`src/rtl/fp_mul_pkg.sv`:
```
// Shared constants, binary32 field layout and operand classification for fp_mul.
// Latency: n/a (definitions only).
// Backpressure: n/a (definitions only).
package fp_mul_pkg;

    localparam int FP_W     = 32;
    localparam int EXP_W    = 8;
    localparam int FRAC_W   = 23;
    localparam int EXP_BIAS = 127;
    localparam int LATENCY  = 5;

    // Significand including the hidden bit, its full product, and the
    // signed working exponent (wide enough for 1+254+254-127 plus two increments).
    localparam int MANT_W = FRAC_W + 1;
    localparam int PROD_W = 2 * MANT_W;
    localparam int SEXP_W = 10;

    localparam logic [FP_W-1:0] QNAN = 32'h7FC0_0000;

    typedef struct packed {
        logic              sign;
        logic [EXP_W-1:0]  exp;
        logic [FRAC_W-1:0] frac;
    } fp32_t;

    // ZERO is encoded as 0 so a cleared pipeline stage naturally means 0x0.
    typedef enum logic [1:0] {
        ZERO = 2'd0,
        NORM = 2'd1,
        INF  = 2'd2,
        NAN  = 2'd3
    } fclass_e;

    // Subnormal operands fold into ZERO (no subnormal support).
    function automatic fclass_e classify(input fp32_t x);
        if (x.exp == {EXP_W{1'b1}}) begin
            return (x.frac != '0) ? NAN : INF;
        end
        if (x.exp == '0) begin
            return ZERO;
        end
        return NORM;
    endfunction

endpackage

```
`src/rtl/fp_mul_round.sv`:
```
// Round-to-nearest-even of a normalized significand plus exponent range check.
// Latency: 0 (combinational).
// Backpressure: none.
// Ports: mant/guard/sticky/exp_in = normalized product; frac/exp_out = rounded
// fields; overflow/underflow = final exponent out of the normal range.
module fp_mul_round
    import fp_mul_pkg::*;
(
    input  logic [MANT_W-1:0]        mant,
    input  logic                     guard,
    input  logic                     sticky,
    input  logic signed [SEXP_W-1:0] exp_in,
    output logic [FRAC_W-1:0]        frac,
    output logic [EXP_W-1:0]         exp_out,
    output logic                     overflow,
    output logic                     underflow
);

    logic                     round_up;
    logic                     carry;
    logic [MANT_W:0]          sum;
    logic signed [SEXP_W-1:0] exp_adj;
    logic                     unused_hidden;

    always_comb begin
        round_up = guard & (sticky | mant[0]);
        sum      = {1'b0, mant} + {{MANT_W{1'b0}}, round_up};
        // A carry out can only come from an all-ones significand, so the
        // renormalized value is exactly 1.0: fraction bits are already zero.
        carry    = sum[MANT_W];
        frac     = sum[FRAC_W-1:0];
        exp_adj  = exp_in + $signed({{(SEXP_W-1){1'b0}}, carry});
        exp_out  = exp_adj[EXP_W-1:0];
        overflow  = (exp_adj >= 10'sd255);
        underflow = (exp_adj <= 10'sd0);
    end

    assign unused_hidden = sum[MANT_W-1];

endmodule

```
`src/rtl/fp_mul.sv`:
```
// Pipelined binary32 multiplier, round-to-nearest-even, flush-to-zero.
// Latency: 5 clocks (operands sampled on one edge, product on result after the 5th edge counting it).
// Backpressure: none; free-running, one operand pair accepted every clock.
// Ports: clock, aclr (async active-low), dataa/datab operands, result product.
// Optional FP_MUL_FLAGS_EN adds overflow/underflow/nan/zero aligned with result.
module fp_mul
    import fp_mul_pkg::*;
(
    input  logic            clock,
    input  logic            aclr,
    input  logic [FP_W-1:0] dataa,
    input  logic [FP_W-1:0] datab,
    output logic [FP_W-1:0] result
`ifdef FP_MUL_FLAGS_EN
    ,
    output logic            overflow,
    output logic            underflow,
    output logic            nan,
    output logic            zero
`endif
);

    // ---------------- S1: classify, sign, exponent sum ----------------
    fp32_t                    op_a;
    fp32_t                    op_b;
    fclass_e                  cls_a;
    fclass_e                  cls_b;
    fclass_e                  cls_in;
    logic signed [SEXP_W-1:0] exp_sum;

    assign op_a = dataa;
    assign op_b = datab;

    always_comb begin
        cls_a = classify(op_a);
        cls_b = classify(op_b);
        if (cls_a == NAN || cls_b == NAN) begin
            cls_in = NAN;
        end else if ((cls_a == INF && cls_b == ZERO) || (cls_a == ZERO && cls_b == INF)) begin
            cls_in = NAN;
        end else if (cls_a == INF || cls_b == INF) begin
            cls_in = INF;
        end else if (cls_a == ZERO || cls_b == ZERO) begin
            cls_in = ZERO;
        end else begin
            cls_in = NORM;
        end
        exp_sum = $signed({2'b00, op_a.exp}) + $signed({2'b00, op_b.exp})
                - 10'(EXP_BIAS);
    end

    logic                     s1_sign;
    fclass_e                  s1_cls;
    logic signed [SEXP_W-1:0] s1_exp;
    logic [MANT_W-1:0]        s1_ma;
    logic [MANT_W-1:0]        s1_mb;

    always_ff @(posedge clock or negedge aclr) begin
        if (!aclr) begin
            s1_sign <= 1'b0;
            s1_cls  <= ZERO;
            s1_exp  <= '0;
            s1_ma   <= '0;
            s1_mb   <= '0;
        end else begin
            s1_sign <= op_a.sign ^ op_b.sign;
            s1_cls  <= cls_in;
            s1_exp  <= exp_sum;
            s1_ma   <= {1'b1, op_a.frac};
            s1_mb   <= {1'b1, op_b.frac};
        end
    end

    // ---------------- S2: significand multiply ----------------
    logic                     s2_sign;
    fclass_e                  s2_cls;
    logic signed [SEXP_W-1:0] s2_exp;
    logic [PROD_W-1:0]        s2_prod;

    always_ff @(posedge clock or negedge aclr) begin
        if (!aclr) begin
            s2_sign <= 1'b0;
            s2_cls  <= ZERO;
            s2_exp  <= '0;
            s2_prod <= '0;
        end else begin
            s2_sign <= s1_sign;
            s2_cls  <= s1_cls;
            s2_exp  <= s1_exp;
            s2_prod <= s1_ma * s1_mb;
        end
    end

    // ---------------- S3: normalize, guard/sticky ----------------
    // Product of two [1,2) significands lies in [1,4): at most one right shift.
    logic [MANT_W-1:0]        nrm_mant;
    logic                     nrm_guard;
    logic                     nrm_sticky;
    logic signed [SEXP_W-1:0] nrm_exp;

    always_comb begin
        if (s2_prod[PROD_W-1]) begin
            nrm_mant   = s2_prod[PROD_W-1:MANT_W];
            nrm_guard  = s2_prod[MANT_W-1];
            nrm_sticky = |s2_prod[MANT_W-2:0];
            nrm_exp    = s2_exp + 10'sd1;
        end else begin
            nrm_mant   = s2_prod[PROD_W-2:MANT_W-1];
            nrm_guard  = s2_prod[MANT_W-2];
            nrm_sticky = |s2_prod[MANT_W-3:0];
            nrm_exp    = s2_exp;
        end
    end

    logic                     s3_sign;
    fclass_e                  s3_cls;
    logic signed [SEXP_W-1:0] s3_exp;
    logic [MANT_W-1:0]        s3_mant;
    logic                     s3_guard;
    logic                     s3_sticky;

    always_ff @(posedge clock or negedge aclr) begin
        if (!aclr) begin
            s3_sign   <= 1'b0;
            s3_cls    <= ZERO;
            s3_exp    <= '0;
            s3_mant   <= '0;
            s3_guard  <= 1'b0;
            s3_sticky <= 1'b0;
        end else begin
            s3_sign   <= s2_sign;
            s3_cls    <= s2_cls;
            s3_exp    <= nrm_exp;
            s3_mant   <= nrm_mant;
            s3_guard  <= nrm_guard;
            s3_sticky <= nrm_sticky;
        end
    end

    // ---------------- S4: round, range check ----------------
    logic [FRAC_W-1:0] rnd_frac;
    logic [EXP_W-1:0]  rnd_exp;
    logic              rnd_ovf;
    logic              rnd_unf;

    fp_mul_round u_round (
        .mant      (s3_mant),
        .guard     (s3_guard),
        .sticky    (s3_sticky),
        .exp_in    (s3_exp),
        .frac      (rnd_frac),
        .exp_out   (rnd_exp),
        .overflow  (rnd_ovf),
        .underflow (rnd_unf)
    );

    logic              s4_sign;
    fclass_e           s4_cls;
    logic [FRAC_W-1:0] s4_frac;
    logic [EXP_W-1:0]  s4_exp;
    logic              s4_ovf;
    logic              s4_unf;

    always_ff @(posedge clock or negedge aclr) begin
        if (!aclr) begin
            s4_sign <= 1'b0;
            s4_cls  <= ZERO;
            s4_frac <= '0;
            s4_exp  <= '0;
            s4_ovf  <= 1'b0;
            s4_unf  <= 1'b0;
        end else begin
            s4_sign <= s3_sign;
            s4_cls  <= s3_cls;
            s4_frac <= rnd_frac;
            s4_exp  <= rnd_exp;
            s4_ovf  <= rnd_ovf;
            s4_unf  <= rnd_unf;
        end
    end

    // ---------------- S5: pack ----------------
    // Specials override arithmetic; range limits only apply to NORM products.
    logic [FP_W-1:0] packed_res;

    always_comb begin
        packed_res = '0;
        unique case (s4_cls)
            NAN:     packed_res = QNAN;
            INF:     packed_res = {s4_sign, {EXP_W{1'b1}}, {FRAC_W{1'b0}}};
            ZERO:    packed_res = {s4_sign, {(FP_W-1){1'b0}}};
            default: begin
                if (s4_ovf) begin
                    packed_res = {s4_sign, {EXP_W{1'b1}}, {FRAC_W{1'b0}}};
                end else if (s4_unf) begin
                    packed_res = {s4_sign, {(FP_W-1){1'b0}}};
                end else begin
                    packed_res = {s4_sign, s4_exp, s4_frac};
                end
            end
        endcase
    end

    always_ff @(posedge clock or negedge aclr) begin
        if (!aclr) begin
            result <= '0;
        end else begin
            result <= packed_res;
        end
    end

`ifdef FP_MUL_FLAGS_EN
    always_ff @(posedge clock or negedge aclr) begin
        if (!aclr) begin
            overflow  <= 1'b0;
            underflow <= 1'b0;
            nan       <= 1'b0;
            zero      <= 1'b0;
        end else begin
            overflow  <= (s4_cls == NORM) && s4_ovf;
            underflow <= (s4_cls == NORM) && !s4_ovf && s4_unf;
            nan       <= (s4_cls == NAN);
            zero      <= (s4_cls == ZERO) || ((s4_cls == NORM) && !s4_ovf && s4_unf);
        end
    end
`endif

endmodule

```
`config.mk`:
```
export PLATFORM = ihp-sg13g2
export DESIGN_NAME = fp_mul
export DESIGN_NICKNAME = d
export VERILOG_FILES = /design/src/rtl/fp_mul_pkg.sv /design/src/rtl/fp_mul_round.sv /design/src/rtl/fp_mul.sv
export SDC_FILE = /design/constraint.sdc
export NUM_CORES = 2
export LEC_CHECK = 0
export BUFFER_PORTS_ARGS = -buffer_cell sg13g2_buf_2
export CAP_MARGIN = 20
export CORE_UTILIZATION = 65
export CTS_CLUSTER_DIAMETER = 150
export DETAILED_ROUTE_END_ITERATION = 8
export GPL_TIMING_DRIVEN = 0
export HOLD_SLACK_MARGIN = 0.08
export PLACE_DENSITY = 0.87
export RECOVER_POWER = 25
export SLEW_MARGIN = 10
export SYNTH_ARGS = -nofsm -noshare
export SYNTH_HDL_FRONTEND = slang
export SYNTH_SLANG_ARGS = --single-unit
```
`constraint.sdc`:
```
create_clock -name clock -period 8.1 [get_ports clock]
set_input_delay 0.405 -clock clock [delete_from_list [all_inputs] [get_ports clock]]
set_output_delay 0.405 -clock clock [all_outputs]
set_load 0.05 [all_outputs]
```
# Word level (Yosys, flattened, before mapping)
# Cells that the tools add are included.
[classes]
add_sub_neg = 5
mul = 1
n_lt_le_gt_ge = 2
eq_ne = 8
n_mux = 27
bitwise = 3
reduce_logical = 15
[ops]
columns = ["cell", "count"]
rows = [
  ["one-hot mux 32 bit (3 select lines)", 1],
  ["2-to-1 mux 31 bit", 2],
  ["multiplier 24 x 24 -> 48 bit", 1],
  ["nonzero test 23 bit", 2],
  ["adder 24 x 1 -> 25 bit", 1],
  ["2-to-1 mux 24 bit", 1],
  ["OR reduction 23 bit", 1],
  ["2-to-1 mux 2 bit", 11],
  ["OR reduction 22 bit", 1],
  ["equality test 8 bit (second input constant)", 2],
  ["logical NOT 8 bit", 2],
  ["equality test 2 bit (second input constant)", 6],
  ["2-to-1 mux 1 bit", 11],
  ["adder 10 x 2 -> 10 bit", 1],
  ["adder 10 x 2 -> 10 bit (second input constant)", 1],
  ["greater-or-equal comparator 10 x 9 -> 1 bit (second input constant)", 1],
  ["less-or-equal comparator 10 x 1 -> 1 bit (second input constant)", 1],
  ["2-to-1 mux 10 bit", 1],
  ["subtractor 9 x 7 -> 10 bit (second input constant)", 1],
  ["adder 8 x 8 -> 9 bit", 1],
  ["logical NOT 2 bit", 3],
  ["logical OR 1 bit", 4],
  ["logical AND 1 bit", 2],
  ["bitwise AND 1 bit", 1],
  ["2 further kinds", 2],
]
[word_totals]
regBits = 229
inputBits = 66
out_inout_bits = 32
elab_cells = 83

# Depth between registers and ports, before layout
[logic_depth]
word_depth = 12
ltp_mapped = 42
depth_no_buf = 30

# Cells and area by module
# From an unflattened synthesis, not the netlist that was laid out.
[hier_totals]
hier_cells = 5270
hier_area_um2 = 64226.3
[modules_own_cells]
columns = ["module", "instances", "cells_each", "area_per_inst_um2", "seq_area_each_um2"]
rows = [
  ["fp_mul", 1, 5169, 63081.4, 11169.4],
  ["fp_mul_round", 1, 101, 1144.9, 0.0],
]

# Least setup slack after synthesis
# OpenSTA, ideal clock, no wires.
[synth_timing]
kind = "reg-to-reg"
from = "reg s1_mb[4]"
to = "reg s2_prod[46]"
arrival_ns = 4.362
path_slack_ns = 3.614
stages_incl_launch_ff = 40
path_cell_list = "dfrbpq_1 -> buf_4 -> buf_8 -> nand2_1 -> xor2_1 -> xnor2_1 -> xnor2_1 -> buf_2 -> mux2_1 -> buf_1 -> and3_2 -> xnor2_1 -> xor2_1 -> buf_4 -> nor4_1 -> nor3_2 -> a221oi_1 -> or3_1 -> (+4 left out) -> o21ai_1 -> o21ai_1 -> buf_4 -> a221oi_1 -> o21ai_1 -> a21o_2 -> a21oi_2 -> o21ai_1 -> a21oi_1 -> o21ai_1 -> buf_4 -> a21oi_2 -> o21ai_1 -> a22oi_1 -> o21ai_1 -> a21oi_2 -> o21ai_1 -> xor2_1"
[synth_via]
elab_chain_cells = 1
[synth_rtl]
columns = ["item", "line_no", "source"]
rows = [
  ["start, declared", "fp_mul.sv:56", "logic [MANT_W-1:0] s1_mb;"],
  ["start signal, assigned", "fp_mul.sv:70", "s1_mb <= {1'b1, op_b.frac};"],
  ["multiplier 24 x 24 -> 48 bit", "fp_mul.sv:90", "s2_prod <= s1_ma * s1_mb;"],
  ["end signal, assigned", "fp_mul.sv:90", ""],
  ["end, declared", "fp_mul.sv:78", "logic [PROD_W-1:0] s2_prod;"],
]
# No other way between the ends.

# Worst setup path after layout
[layout_timing]
from = "reg s1_ma[5]"
to = "reg s2_prod[47]"
[layout_via]
elab_chain_cells = 1
[layout_rtl]
columns = ["item", "line_no", "source"]
rows = [
  ["start, declared", "fp_mul.sv:55", "logic [MANT_W-1:0] s1_ma;"],
  ["start signal, assigned", "fp_mul.sv:69", "s1_ma <= {1'b1, op_a.frac};"],
  ["multiplier 24 x 24 -> 48 bit", "fp_mul.sv:90", ""],
]
# No other way between the ends.

==> run summary <==
The number of hold buffers added after CTS came out at 0. The routed design has ~150 mm of wire. The number of cell rows is 82. The via count of the first global-routing pass is ~34000.

By count the netlist is led by sg13g2_nand2_1 (897), sg13g2_xnor2_1 (805), sg13g2_o21ai_1 (497). The number of DRC markers after the initial detailed-route iteration is ~3400. The routability congestion estimate from global placement is slightly below 0.6. The data arrival time of the worst path came out at 6650 ps. The synthesized net count came out at around 5400. The maximum vdd drop came out at 0.01628 V. The number of maximum-capacitance constraint violations is 0. The worst hold path belongs to the class flop to flop. In the final design database the tool counted between 5000 and 6000 nets. Static timing analysis puts the maximum clock frequency at about 150 MHz. The stage delay of the slowest cell on the critical path came out at 390 ps. The critical path endpoint category is a flop. Power spread over the standard cell area amounts to a little over 200 nW/um^2. In the detailed route, the total length drawn on Metal4 is 17.44 mm.

The flow ran to the end, and the final reports show no timing, DRC or antenna violations. The highest metal layer carrying signal wires in the routed design is Metal5. The later pin in the worst-skew pair is clocked with a latency of ~270 ps.

Synthesis produced a netlist whose cell count is between 5000 and 6000. Headroom to the max-slew limit came out at 0.7732. The max-slew violation total from the final report is 0. The setup TNS is 0 ps. The number of clock sinks seen by CTS came out at 228. The proportion of netlist area held by the largest area contributor is 0.1834. In the routed layout, each cell is associated on average with a via count of between 6 and 7.

The number of port buffers came out at 81. The sum of overflow across all layers after global routing is 0. The minimum clock period is 6586 ps. The most common flop cell mapped by yosys is sg13g2_dfrbpq_1. The die outline area came out at 121200 sq um. The iteration count of the initial detailed-routing pass came out at 5. The portion of the clock cycle consumed by the worst path in the final layout came out at 0.8131. The overall routing resource usage came out at 0.1560. The largest net degree at the start of global routing is 9. The max-fanout violation count is 0. Setup violations remaining at the end of the flow were counted as 0.

In this run the number of H-tree levels came out at 3. Sorting the synthesized cells by area gives the leading types as sg13g2_xnor2_1 (18%), sg13g2_dfrbpq_1 (18%), sg13g2_nand2_1 (10%), sg13g2_o21ai_1 (7.1%), sg13g2_xor2_1 (6.1%). The clock passes through at most 3 buffers.

The area growth from synthesis to layout came out at 6.952%. The wire length of the first global-routing pass is around 230 mm. The combined area of all synthesized cells is roughly 64000 sq um. The die height came out at 348.1 um. The count of nets left with antenna violations once routing finished came out at 0. After detailed routing, the number of remaining DRC violations is 0. The CTS tree is done. The worst clock skew came out at between 8 and 9 ps.

The Metal2 layer wirelength in the final routing came out at 67.07 mm. TritonCTS created 39 clock buffers. The number of setup buffers added after CTS is 0. Of the synthesized area, sequential elements account for 0.1753. The worst hold slack after final layout is roughly 190 ps. The transition time at the pin with the least slew margin came out at approximately 570 ps.

The initial antenna violation count is 1. Setup repair after global routing left no endpoint under its margin. Summed over all cells, the static leakage comes to 2188 nW. The area of the core is roughly 97000 sq um. The number of top-level pins is between 90 and 100.

STA puts the critical path data required time at between 8000 and 9000 ps. The flip-flop and latch count after synthesis came out at approximately 230. The final hold violation count came out at 0. The top fanout value on the critical path is 8. The initial standard-cell utilization of the core is 0.6578. For this design, the slowest cell found on the critical path is sg13g2_a221oi_1. The amount of wire on Metal3 after detailed routing is about 63 mm. The share of layout cells above drive strength 1 is 0.05952. The clock root buffer is sg13g2_buf_16. The dominant cell by count in the synthesized netlist is sg13g2_nand2_1. The floorplan step set the die width to approximately 350 um. The critical path is of the flop to flop type. The routed layout has 37470 vias. A synthesized cell averages 11.94 sq um. The final HPWL from detailed placement is between 100 and 150 mm.

The number of tap instances is 0. The startpoint type of the worst setup path is a flop. The clock transition time at the flip-flop clock pins of the worst setup and hold paths came out at about 20 ps. By instance count, the cell type seen most on the critical path is sg13g2_xnor2_1. The average routed wire per standard cell is between 20 and 30 um.

The post-synthesis cell type count is 38. The largest total area in the synthesized netlist belongs to sg13g2_xnor2_1. The count of cells resized by post-cts repair came out at 0. For this run, the number of Yosys warnings is 1.
==> registers in the layout, indices dropped and copies added, names as in the netlist, 23 cells and up <==
register,flops
s2_prod,48
result,32
s1_ma,24
s3_mant,24
s1_mb,23
s4_frac,23
==> cell usage in the layout, fill, tap and decap left out, types with 14 or more instances in the layout <==
master and instances:
sg13g2_nand2_1 897, sg13g2_xnor2_1 805, sg13g2_buf_1 567, sg13g2_o21ai_1 497
sg13g2_nor2_1 339, sg13g2_a21oi_1 289, sg13g2_xor2_1 267, sg13g2_dfrbpq_1 228
sg13g2_and2_1 190, sg13g2_buf_2 170, sg13g2_a22oi_1 143, sg13g2_or2_1 132
sg13g2_inv_1 130, sg13g2_nand4_1 122, sg13g2_a21o_1 120, sg13g2_nand3_1 115
sg13g2_nand2b_1 106, sg13g2_nor2b_1 73, sg13g2_nor3_1 63, sg13g2_buf_4 58
sg13g2_mux2_1 57, sg13g2_a221oi_1 56, sg13g2_buf_16 51, sg13g2_nor4_1 51
sg13g2_or3_1 38, sg13g2_buf_8 36, sg13g2_and3_1 33, sg13g2_and4_1 29
sg13g2_nand3b_1 20, sg13g2_nand2_2 14
==> final cells by class <==
| type | instances | area [sq um] |
|---|---|---|
| Antenna cell | 1 | 5.443 |
| Clock inverter | 2 | 12.70 |
| Inverter | 130 | 709.4 |
| Multi-Input combinational cell | 4469 | 46570 |
| Timing Repair Buffer | 332 | 2482 |
| Sequential cell | 228 | 11170 |
| Buffer | 507 | 5251 |
| Fill cell | 4961 | 28720 |
| Tie cell | 1 | 7.258 |
| Clock buffer | 43 | 1929 |
==> through the flow <==
step,power (mW),cell area (sq um),std cells,setup WS [ps],util
final,13.72,68140,5713,1514,0.7035
after global routing,14.85,68130,5712,1056,0.7034
after global placement,12.07,64440,5416,2377,0.6654
after CTS,13.59,68210,5712,1593,0.7042
after detailed placement,12.38,66270,5667,1638,0.6842
after floorplan,10.49,63710,5335,3614,-
==> final timing paths <==
| kind | from | to | slack [ps] | depth (start not counted) |
|---|---|---|---|---|
| setup / recovery | s1_ma[5]$_DFF_PN0_ | s2_prod[47]$_DFF_PN0_ | 1510 | 34 |
| hold / removal | s1_exp[9]$_DFF_PN0_ | s2_exp[9]$_DFF_PN0_ | 190 | 0 |
| setup reg to reg | s1_ma[5]$_DFF_PN0_ | s2_prod[47]$_DFF_PN0_ | 1510 | 34 |
| hold reg to reg | s1_exp[9]$_DFF_PN0_ | s2_exp[9]$_DFF_PN0_ | 190 | 0 |
| max in group asynchronous | aclr | s1_mb[7]$_DFF_PN0_ | 6250 | 6 |
| min in group asynchronous | aclr | s2_prod[22]$_DFF_PN0_ | 810 | 2 |
==> logic make-up after synthesis <==
group | Yosys count | share of synthesized area
compound gates | 1109 | 0.1739
xor+xnor | 1072 | 0.2443
buf+inv | 637 | 0.09356
flops | 228 | 0.1753
mux | 57 | 0.01623
other cells | 1 | 0.0001139
simple gates | 2231 | 0.2966
==> per-layer routing <==
layer | track usage | up-vias
Metal3 | 0.2419 | 2056
Metal2 | 0.3653 | 16660
Metal4 | 0.02620 | 186
Metal5 | 0.004392 | -
Metal1 | - | 18560
==> worst max-delay path, delay by kind of cell (launching register included) <==
family                    cells  cell delay [ps]
AOI/OAI and AO/OA            14             2470
muxes                         1              240
xor gates and xnor gates      5             1110
buffers and inverters         8             1250
and+or+nand+nor               6             1110
DFF                           1              210
==> power breakdown <==
part / switching [mW] / internal, mW
registers: 0.0967 / 2.32
logic: 5.90 / 4.27
clock network: 0.362 / 0.764
total: 6.36 / 7.36
Note: power is estimated with default switching activity, not from simulation.
